<file path="src/rtl/flash_arb_pkg.sv">
// Shared types and defaults for the two-port Flash bus arbiter.
package flash_arb_pkg;

  typedef enum logic [1:0] {
    IDLE      = 2'd0,
    WAIT_DONE = 2'd1,
    RELEASE   = 2'd2,
    ACK       = 2'd3
  } state_t;

  localparam int ADDR_W_DEF         = 8;
  localparam int DATA_W_DEF         = 8;
  localparam int TIMEOUT_CYCLES_DEF = 1023;

  localparam logic RW_READ  = 1'b1;
  localparam logic RW_WRITE = 1'b0;

endpackage

</file>
<file path="src/rtl/flash_arb_rr.sv">
// Two-way round-robin picker: on contention the port that did not win last time is chosen.
module flash_arb_rr (
  input  logic req0,
  input  logic req1,
  input  logic last_grant,
  output logic gnt_valid,
  output logic gnt_id
);

  always_comb begin
    gnt_valid = req0 | req1;
    gnt_id    = (req0 & req1) ? ~last_grant : req1;
  end

endmodule

</file>
<file path="src/rtl/flash_arbiter.sv">
// Shares one Flash bus-interface block between two requesters with a 4-phase handshake.
// Optional per-transaction timeout is enabled by defining FLASH_ARB_TIMEOUT_EN.
module flash_arbiter
  import flash_arb_pkg::*;
#(
  parameter int ADDR_W         = ADDR_W_DEF,
  parameter int DATA_W         = DATA_W_DEF,
  parameter int TIMEOUT_CYCLES = TIMEOUT_CYCLES_DEF
) (
  input  logic              CLK_50MHZ,
  input  logic              RST,
  input  logic              req0,
  input  logic              req1,
  input  logic [ADDR_W-1:0] addr0,
  input  logic [ADDR_W-1:0] addr1,
  input  logic [DATA_W-1:0] wdata0,
  input  logic [DATA_W-1:0] wdata1,
  input  logic              rw0,
  input  logic              rw1,
  output logic              ack0,
  output logic              ack1,
  output logic [DATA_W-1:0] rdata,
  output logic              err,
  output logic              busy,
  output logic [ADDR_W-1:0] fb_addr,
  output logic [DATA_W-1:0] fb_wdata,
  output logic              fb_dir_rw,
  output logic              fb_start,
  input  logic              fb_done,
  input  logic [DATA_W-1:0] fb_rdata
);

  state_t state, state_nx;
  logic   last_grant;
  logic   gnt_q;
  logic   gnt_valid, gnt_id;
  logic   grant_ok;
  logic   to_hit;

  flash_arb_rr u_rr (
    .req0       (req0),
    .req1       (req1),
    .last_grant (last_grant),
    .gnt_valid  (gnt_valid),
    .gnt_id     (gnt_id)
  );

`ifdef FLASH_ARB_TIMEOUT_EN
  localparam logic [9:0] TO_LAST = 10'(TIMEOUT_CYCLES - 1);
  logic [9:0] to_cnt;
  logic       done_stale;
  logic       to_take;

  assign to_hit   = (to_cnt == TO_LAST);
  // After an abort with fb_done still high, hold off the next start until Flash releases it.
  assign grant_ok = gnt_valid & ~(done_stale & fb_done);
  assign to_take  = to_hit & (((state == WAIT_DONE) & ~fb_done) | ((state == RELEASE) & fb_done));

  always_ff @(posedge CLK_50MHZ or posedge RST) begin
    if (RST) begin
      to_cnt     <= '0;
      done_stale <= 1'b0;
    end else begin
      if (state == IDLE && grant_ok)
        to_cnt <= '0;
      else if ((state == WAIT_DONE || state == RELEASE) && !to_hit)
        to_cnt <= to_cnt + 10'd1;
      if (to_take)
        done_stale <= fb_done;
      else if (!fb_done)
        done_stale <= 1'b0;
    end
  end
`else
  logic unused_cfg;
  assign unused_cfg = (TIMEOUT_CYCLES != 0);
  assign to_hit     = 1'b0;
  assign grant_ok   = gnt_valid;
`endif

  always_ff @(posedge CLK_50MHZ or posedge RST) begin
    if (RST) state <= IDLE;
    else     state <= state_nx;
  end

  always_comb begin
    state_nx = state;
    case (state)
      IDLE:      if (grant_ok)           state_nx = WAIT_DONE;
      WAIT_DONE: if (fb_done)            state_nx = RELEASE;
                 else if (to_hit)        state_nx = ACK;
      RELEASE:   if (!fb_done || to_hit) state_nx = ACK;
      ACK:                               state_nx = IDLE;
      default:                           state_nx = IDLE;
    endcase
  end

  // Registered outputs; each branch mirrors the transition taken in the next-state logic.
  always_ff @(posedge CLK_50MHZ or posedge RST) begin
    if (RST) begin
      ack0       <= 1'b0;
      ack1       <= 1'b0;
      rdata      <= '0;
      err        <= 1'b0;
      busy       <= 1'b0;
      fb_addr    <= '0;
      fb_wdata   <= '0;
      fb_dir_rw  <= 1'b0;
      fb_start   <= 1'b0;
      last_grant <= 1'b1;
      gnt_q      <= 1'b0;
    end else begin
      case (state)
        IDLE: if (grant_ok) begin
          gnt_q      <= gnt_id;
          last_grant <= gnt_id;
          fb_addr    <= gnt_id ? addr1  : addr0;
          fb_wdata   <= gnt_id ? wdata1 : wdata0;
          fb_dir_rw  <= gnt_id ? rw1    : rw0;
          fb_start   <= 1'b1;
          busy       <= 1'b1;
        end
        WAIT_DONE: if (fb_done) begin
          if (fb_dir_rw == RW_READ) rdata <= fb_rdata;
          fb_start <= 1'b0;
        end else if (to_hit) begin
          fb_start <= 1'b0;
          err      <= 1'b1;
          ack0     <= ~gnt_q;
          ack1     <= gnt_q;
        end
        RELEASE: if (!fb_done || to_hit) begin
          // Leaving with fb_done still high can only be a timeout.
          err  <= fb_done;
          ack0 <= ~gnt_q;
          ack1 <= gnt_q;
        end
        ACK: begin
          ack0 <= 1'b0;
          ack1 <= 1'b0;
          err  <= 1'b0;
          busy <= 1'b0;
        end
        default: ;
      endcase
    end
  end

endmodule

</file>
<file path="config.mk">
export PLATFORM = asap7
export DESIGN_NAME = flash_arbiter
export DESIGN_NICKNAME = d
export VERILOG_FILES = /design/src/rtl/flash_arb_pkg.sv /design/src/rtl/flash_arb_rr.sv /design/src/rtl/flash_arbiter.sv
export SDC_FILE = /design/constraint.sdc
export NUM_CORES = 1
export LEC_CHECK = 0
export ABC_CLOCK_PERIOD_IN_PS = 240
export BUFFER_PORTS_ARGS = -buffer_cell BUFx2_ASAP7_75t_R
export CAP_MARGIN = 20
export CORE_MARGIN = 3
export CORE_UTILIZATION = 40
export CORNER = BC
export DETAILED_ROUTE_END_ITERATION = 12
export PLACE_DENSITY = 0.76
export SLEW_MARGIN = 0
export SYNTH_ARGS = -nofsm -noshare
export SYNTH_HDL_FRONTEND = slang
export SYNTH_SLANG_ARGS = --single-unit
export TNS_END_PERCENT = 100
</file>
<file path="constraint.sdc">
# times in ps, capacitances in fF
create_clock -name CLK_50MHZ -period 240 [get_ports CLK_50MHZ]
set_input_delay 36 -clock CLK_50MHZ [delete_from_list [all_inputs] [get_ports CLK_50MHZ]]
set_output_delay 36 -clock CLK_50MHZ [all_outputs]
set_load 5 [all_outputs]
</file>
==> results_dict.tcl, run 1 <==
set metrics [dict create \
    synth_cells 169 \
    hold_start "fb_done" \
    grt_use_total 0.0400 \
    fmax_mhz 5140 \
    startpoint_type "register" \
    h-tree-depth 2 \
    cts_tree "done" \
    p_leak_nw 14.9 \
    rr_endpoint "fb_wdata[7]" \
    die_area_sq_um 194 \
    seq_area_frac_synth 0.497 \
    cts.sinks 33 \
    utilization 0.565 \
    ff2ff_path_depth 5 \
    crit_path_max_incr_delay_ps 64 \
    post-dp-hpwl_um 544 \
    synth_warnings 1 \
    portBuffers 75 \
    crit_path_top_delay_cell "DFFASRHQNx1" \
    m2_length_um 163 \
    status "complete, no violations" \
    rsz0062_at_grt "false" \
    tightest_slew_ps 106 \
    hold_depth 2 \
    synth.distinct_cells 22 \
    post_cts_resized 0 \
    drt-initial-drc-count 49 \
    holdBufCountCts 0 \
    rrSetupSlack_ps 45 \
    grt_pass1_vias 1802 \
    die_x_um 13.9 \
    multi_input_area_sq_um 9.65 \
    hold_class "in2reg" \
    cts_buffer_depth 2 \
    worst-endpoint-arrival_ps 218 \
    cts_setup_buffers 0 \
    route.m3.wl_um 258 \
    fin_cells 334 \
    ioPinCount 77 \
    clk_latency_ps 38 \
    path_cells "AND2x2 -> OAI21x1 -> BUFx3 -> AOI21x1 -> AOI22x1" \
    viasPerCell 5.47 \
    min_to "state[0]" \
    synth_seq_cells 33 \
    drive_gt1_frac 0.360 \
    cts_buffers 5 \
    globalplace.congestion 0.518 \
    ant_nets 0 \
    syn_area_per_cell_sq_um 0.149 \
    hold_slack_ps 5.28 \
    max_cap_violations 0 \
    areaGrowthSynthToFinish_pct 33.8 \
    maxSlewHeadroom 0.670 \
    reg2reg_from "state[1]" \
    fillers 336 \
    placementRows 28 \
    route.detailed.drc 0 \
    root_buffer "BUFx2" \
    period_share 0.811 \
    routed_wl_um 635 \
    start_util 0.422 \
    worst_setup_path_end_kind "register" \
    nets 324 \
    coreArea_sq_um 59.6 \
    cts.clk_slew.worst_paths_ps 23 \
    place_inst 326 \
    grt_pass1_wl_um 957 \
    setup_viol 0 \
    seq_area_sq_um 12.5 \
    required_ps 263 \
    ir_worst_vdd_mv 6.44 \
    final_hold_viol_count 0 \
    grt_overflow 0 \
    avgRoutedWirePerCell_um 1.90 \
    fin_crit_ps 195 \
    grt_max_degree 19 \
    power_density_nw_per_um2 37500 \
    wl_m4_um 101 \
    syn-cell-area_sq_um 25.2 \
    dr_total_vias 1828 \
    drt-pass1-iter-count 4 \
    drv_slew 0 \
    path_max_fanout 13 \
    finalPower_mw 1.26 \
    finalClockSkew_ps 3.33 \
    setup_tns_ps 0 \
    die_h_um 13.9 \
    critPathKind "reg2reg" \
    diodes 0 \
]
-- power by group --
| group | internal, mW | total [mW] | switching [mW] |
|---|---|---|---|
| clock | 0.0892 | 0.158 | 0.0691 |
| sequential | 0.363 | 0.451 | 0.0881 |
| combinational | 0.254 | 0.651 | 0.397 |
-- logic make-up after synthesis --
group,count (synthesis),synth area share
and+or+nand+nor,33,0.116
other,2,0.00348
xor gates and xnor gates,1,0.00637
DFF,33,0.497
AOI/OAI and AO/OA,54,0.261
buffers and inverters,46,0.116
-- worst max-delay path by stage --
| stage | from | to |
|---|---|---|
| 6_report | state[1] | fb_wdata[7] |
| 5_1_grt | state[1] | fb_addr[7] |
| 4_1_cts | state[1] | fb_addr[7] |
| 3_5_place_dp | state[1] | fb_wdata[1] |
| 3_3_place_gp | state[1] | fb_wdata[7] |
| 2_1_floorplan | state[1] | rdata[3] |
-- sequential cells by signal, summed over array words and instances (netlist names) --
register,cells
fb_start,1
busy,1
rdata,8
fb_dir_rw,1
last_grant,1
ack0,1
gnt_q,1
ack1,1
state,2
fb_addr,8
fb_wdata,8
-- stage by stage --
step	cell area (sq um)	setup slack [ps]
2_1_floorplan	26.6	77.4
3_3_place_gp	32.8	53.0
3_5_place_dp	32.8	49.7
4_1_cts	33.7	46.3
5_1_grt	33.7	39.2
6_report	33.7	45.4
-- layer usage --
| layer | share of wire | global-route usage | vias up |
|---|---|---|---|
| M2 | 0.26 | 0.0578 | 921 |
| M6 | 0 | 0 | 0 |
| M7 | 0 | 0 | - |
| M4 | 0.16 | 0.0364 | 64 |
| M5 | 0.17 | 0.0448 | 0 |
| M3 | 0.41 | 0.0640 | 122 |
| M1 | - | - | 721 |
-- synthesized netlist by cell type --
library cell | number | area, sq um
OA21x2 | 10 | 1.02
TIEHIx1 | 1 | 0.0437
AO21x1 | 3 | 0.262
AOI21x1 | 17 | 1.98
AOI22x1 | 17 | 2.48
INVx3 | 1 | 0.0729
BUFx4 | 1 | 0.102
BUFx3 | 2 | 0.175
AND2x2 | 1 | 0.0875
TIELOx1 | 1 | 0.0437
INVx1 | 35 | 1.53
BUFx6f | 4 | 0.583
AND3x1 | 2 | 0.175
AO32x1 | 1 | 0.117
BUFx2 | 1 | 0.0729
XNOR2x2 | 1 | 0.160
OAI21x1 | 6 | 0.700
DFFASRHQNx1 | 33 | 12.5
OR4x1 | 3 | 0.306
BUFx4f | 1 | 0.117
BUFx12f | 1 | 0.262
NAND2x1 | 27 | 2.36
-- layout by cell type (no fill, tap or decap), drive strengths merged --
| cell | netlist | layout |
|---|---|---|
| AND2 | 1 | 1 |
| AO32 | 1 | 1 |
| OA21 | 10 | 10 |
| TIEHI | 1 | 33 |
| INV | 36 | 36 |
| AND3 | 2 | 2 |
| AOI22 | 17 | 17 |
| NAND2 | 27 | 27 |
| AO21 | 3 | 3 |
| TIELO | 1 | 1 |
| OAI21 | 6 | 6 |
| DFFASRHQN | 33 | 33 |
| AOI21 | 17 | 17 |
| BUF | 10 | 87 |
| OR4 | 3 | 3 |
| XNOR2 | 1 | 1 |
-- worst max-delay path, delay by kind of cell, from the launching register on --
family                 cells  cell delay [ps]
AND/OR/NAND/NOR            1               29
AO/OA/AOI/OAI              3               46
buffers and inverters      1               39
flip-flops                 1               64
-- area by class of cell --
cell class | count | share of cell area
clock buffers | 8 | 0.0269
inverters | 36 | 0.0476
multi-input cells | 88 | 0.287
flip-flops and latches | 33 | 0.372
well taps | 56 | 0.0485
tie cells | 34 | 0.0442
repair buffers | 79 | 0.175
No activity file was read; power rests on OpenSTA's default activity.
==> run 2, diff against run 1 <==
Settings changed: ABC_CLOCK_PERIOD_IN_PS 240 to 180.
Clock period 240 ps to 180 ps, I/O delays scaled along.
==> results_dict.tcl, run 2 (same netlist as run 1, synthesis figures left out) <==
set metrics [dict create \
    switching_power_uw 745 \
    m2_length_um 160 \
    dr_total_vias 1909 \
    cts.clk_slew.worst_paths_ps 23 \
    h-tree-depth 2 \
    die_area_sq_um 194 \
    p_leak_nw 16.0 \
    fmax_mhz 6080 \
    wl_m4_um 108 \
    startpoint_type "register" \
    seq_power_share 0.350 \
    grt_use_total 0.0402 \
    cts.sinks 33 \
    grt_overflow 0 \
    grt_pass1_wl_um 960 \
    p_sw_frac 0.435 \
    die_x_um 13.9 \
    grt_max_degree 22 \
    power_density_nw_per_um2 49100 \
    route.detailed.drc 0 \
    cts_buffer_depth 2 \
    fin_crit_ps 164 \
    drv_slew 0 \
    status "complete, no violations" \
    hold_class "in2reg" \
    areaGrowthSynthToFinish_pct 38.5 \
    period_share 0.913 \
    clk_latency_ps 37 \
    die_h_um 13.9 \
    coreArea_sq_um 59.6 \
    worst_setup_path_end_kind "register" \
    ant_nets 0 \
    cts_buffers 5 \
    design_area_sq_um 34.9 \
    mostFrequentLayoutCells "BUFx2, INVx1, DFFASRHQNx1, TIEHIx1, NAND2x1" \
    post-dp-hpwl_um 552 \
    maxSlewHeadroom 0.729 \
    mostFrequentLayoutCell "BUFx2" \
    root_buffer "BUFx2" \
    utilization 0.585 \
    avgRoutedWirePerCell_um 1.85 \
    routed_wl_um 639 \
    top_regs "fb_addr: 8 flops, fb_wdata: 8 flops, rdata: 8 flops" \
    drive_gt1_frac 0.386 \
    path_max_fanout 8 \
    critPathKind "reg2reg" \
    tightest_slew_ps 86.7 \
    diodes 0 \
    portBuffers 75 \
    start_util 0.422 \
    grt_pass1_vias 1826 \
    required_ps 203 \
    drt-initial-drc-count 41 \
    p_int_uw 968 \
    setup_tns_ps 0 \
    path_cells "AND2x2 -> OAI21x1 -> BUFx3 -> AOI21x1 -> AOI22x1" \
    worst-endpoint-arrival_ps 188 \
    ioPinCount 77 \
    setup_viol 0 \
    viasPerCell 5.52 \
    ir_worst_vdd_mv 10.3 \
    nets 336 \
    finalClockSkew_ps 3.15 \
    place_area_sq_um 33.3 \
    max_cap_violations 0 \
    drt-pass1-iter-count 4 \
    globalplace.congestion 0.533 \
    combPwrFrac 0.523 \
    cts_tree "done" \
    pwr-share-clk 0.127 \
    placementRows 28 \
    crit_path_top_delay_cell "DFFASRHQNx1" \
    crit_path_max_incr_delay_ps 57 \
    route.m3.wl_um 252 \
    final_hold_viol_count 0 \
    rsz0062_at_grt "false" \
]
-- run 2: layer usage --
layer | GRT usage | part of all wire
M3 | 0.0640 | 0.39
M4 | 0.0382 | 0.17
M7 | 0 | 0
M5 | 0.0466 | 0.18
M6 | 0 | 0
M2 | 0.0557 | 0.25
-- run 2: worst max-delay path, delay by kind of cell (launching register included) --
| family | cells | cell delay [ps] |
|---|---|---|
| buf+inv | 1 | 29 |
| flops | 1 | 57 |
| simple gates | 1 | 25 |
| compound gates | 3 | 37 |
-- run 2: path summary, 6_finish.rpt --
kind | start | endpoint | slack (ps) | depth (start not counted)
worst min register to register | ack1 | ack1 | 38 | 1
worst max-delay path | state[0] | fb_wdata[6] | 16 | 5
worst min-delay path | wdata1[3] | fb_wdata[3] | 2 | 3
worst max register to register | state[0] | fb_wdata[6] | 16 | 5
min in group asynchronous | RST | fb_wdata[3] | 3 | 2
max in group asynchronous | RST | ack1 | 120 | 3
-- run 2: power groups by stage --
stage	Clock (mW)	Sequential, mW	Combinational (mW)
finish	0.218	0.599	0.896
global route	0.228	0.610	0.947
CTS	0.220	0.600	0.908
detailed placement	0	0.609	0.907
global placement	0	0.609	0.898
floorplan	0	0.598	0.716
-- run 2: final cells by class --
cell class,instances,area (sq um)
repair buffers,91,7.03
tie cells,34,1.49
flip-flops and latches,33,12.5
clock buffers,8,0.948
inverters,36,1.60
multi-input cells,88,9.65
fillers,353,24.7
well taps,56,1.63
-- run 2: stage by stage --
| step | std cells | worst slack (ps) | power, mW | hold WS, ps |
|---|---|---|---|---|
| finish | 346 | 15.6 | 1.71 | 2.08 |
| global route | 346 | 10.7 | 1.79 | 0.0340 |
| CTS | 338 | 16.5 | 1.73 | 0.381 |
| detailed placement | 329 | 19.7 | 1.52 | 38.3 |
| global placement | 329 | 21.8 | 1.51 | 38.1 |
| floorplan | 201 | 17.4 | 1.31 | 22.3 |
-- run 2: repair_timing --
action                                 4_1_cts  5_1_grt
resized for setup                            0        0
setup buffers                                0        0
endpoints found under the hold margin        1        8
hold buffers                                 1        8
==> run 3, diff against run 2 <==
Settings changed: CORE_UTILIZATION 40 to 45, PLACE_DENSITY 0.76 to 0.83.
==> results_dict.tcl, run 3 (same netlist as run 1, synthesis figures left out) <==
set metrics [dict create \
    path_max_fanout 12 \
    setup_tns_ps 0 \
    multi_input_area_sq_um 9.65 \
    cts.clk_slew.worst_paths_ps 24 \
    cts.sinks 33 \
    die_h_um 13.5 \
    drive_gt1_frac 0.384 \
    hold_class "in2reg" \
    cts_buffer_depth 2 \
    die_area_sq_um 182 \
    grt_pass1_wl_um 957 \
    period_share 0.901 \
    cts_setup_buffers 0 \
    drt-pass1-iter-count 3 \
    grt_pass1_vias 1946 \
    mostFrequentLayoutCells "BUFx2, INVx1, DFFASRHQNx1, TIEHIx1, NAND2x1" \
    start_util 0.481 \
    crit_start "state[1]" \
    rsz0062_at_grt "false" \
    drt-initial-drc-count 77 \
    diodes 0 \
    seq_area_sq_um 12.5 \
    holdBufCountCts 1 \
    max_cap_violations 0 \
    tightest_slew_ps 92.6 \
    grt_max_degree 21 \
    worst_slack_ps 17.8 \
    grt.m2_usage 0.0683 \
    cts_buffers 5 \
    ir_worst_vdd_mv 9.58 \
    required_ps 203 \
    viasPerCell 5.55 \
    top_regs "fb_addr: 8 flops, fb_wdata: 8 flops, rdata: 8 flops" \
    routed_wl_um 650 \
    globalplace.congestion 0.512 \
    h-tree-depth 2 \
    avgRoutedWirePerCell_um 1.91 \
    fillers 284 \
    grt.m4_usage 0.0459 \
    grt_use_total 0.0429 \
    critPathCapture "fb_addr[2]" \
    status "complete, no violations" \
    power_density_nw_per_um2 49600 \
    grt_busiest_layer "M3" \
    ioPinCount 77 \
    rr_endpoint "fb_addr[2]" \
    root_buffer "BUFx2" \
    dr_total_vias 1892 \
    reg2reg_from "state[1]" \
    p_leak_nw 16.0 \
    coreArea_sq_um 52.3 \
    portBuffers 75 \
    route.detailed.drc 0 \
    drv_slew 0 \
    maxSlewHeadroom 0.710 \
    pre_cts_slack_ps 23.2 \
    cts_tree "done" \
    rrSetupSlack_ps 18 \
    fmax_mhz 6170 \
    areaGrowthSynthToFinish_pct 37.8 \
    startpoint_type "register" \
    post_cts_resized 0 \
    finalClockSkew_ps 3.55 \
    grt_overflow 0 \
    worst-endpoint-arrival_ps 185 \
    fin_crit_ps 162 \
    critPathKind "reg2reg" \
    setup_viol 0 \
    mostFrequentLayoutCell "BUFx2" \
    die_x_um 13.5 \
    grtUsagem3 0.0719 \
    clk_latency_ps 37 \
    post-dp-hpwl_um 556 \
    placementRows 26 \
    ant_nets 0 \
    final_hold_viol_count 0 \
    ff2ff_path_depth 5 \
    worst_setup_path_end_kind "register" \
    nets 335 \
]
-- run 3: cell count changes in the layout (fill, tap and decap cells not counted) --
cell and delta:
BUFx2 -2, BUFx3 +1
-- run 3: worst min path at each step --
| stage | startpoint | to | slack, ps | cells after the start |
|---|---|---|---|---|
| floorplan | fb_done | state[0] | 22 | 1 |
| finish | addr1[3] | fb_addr[3] | 2 | 3 |
| global route | fb_rdata[0] | rdata[0] | 0.5 | 2 |
| global placement | ack0 | ack0 | 38 | 1 |
| CTS | fb_rdata[6] | rdata[6] | 0.7 | 2 |
| detailed placement | ack1 | ack1 | 38 | 1 |
-- run 3: final cells by class --
class / count / area share
Clock buffer: 8 / 0.0273
Inverter: 36 / 0.0462
Multi-Input combinational cell: 88 / 0.278
Sequential cell: 33 / 0.361
Tap cell: 52 / 0.0437
Tie cell: 34 / 0.0429
Timing Repair Buffer: 90 / 0.201
-- run 3: critical path, cell delays in order, from the launching register on --
cell	delay [ps]
DFFASRHQNx1	59
AND2x2	27
OAI21x1	11
BUFx6f	23
AOI21x1	11
AOI22x1	13
-- run 3: metrics by stage --
step / hold WS, ps / utilization / std cells / power, mW / cell area (sq um)
final: 2.37 / 0.663 / 341 / 1.72 / 34.7
after global routing: 0.510 / 0.663 / 341 / 1.79 / 34.7
after CTS: 0.739 / 0.655 / 335 / 1.73 / 34.2
after detailed placement: 38.3 / 0.635 / 326 / 1.52 / 33.2
after global placement: 38.1 / 0.635 / 326 / 1.51 / 33.2
after floorplan: 22.3 / - / 201 / 1.31 / 26.6
-- run 3: report_power, final --
part	leakage, nW	internal, mW	switching, mW	total (mW)
Combinational	11.2	0.363	0.543	0.905
Clock	0.750	0.124	0.0916	0.216
Sequential	4.00	0.484	0.115	0.600
Total	16.0	0.971	0.750	1.72
-- run 3: routing by layer --
layer | vias up | wire length (um)
M7 | - | 0
M6 | 0 | 0
M5 | 2 | 75
M4 | 51 | 134
M3 | 131 | 258
M2 | 965 | 181
M1 | 743 | -
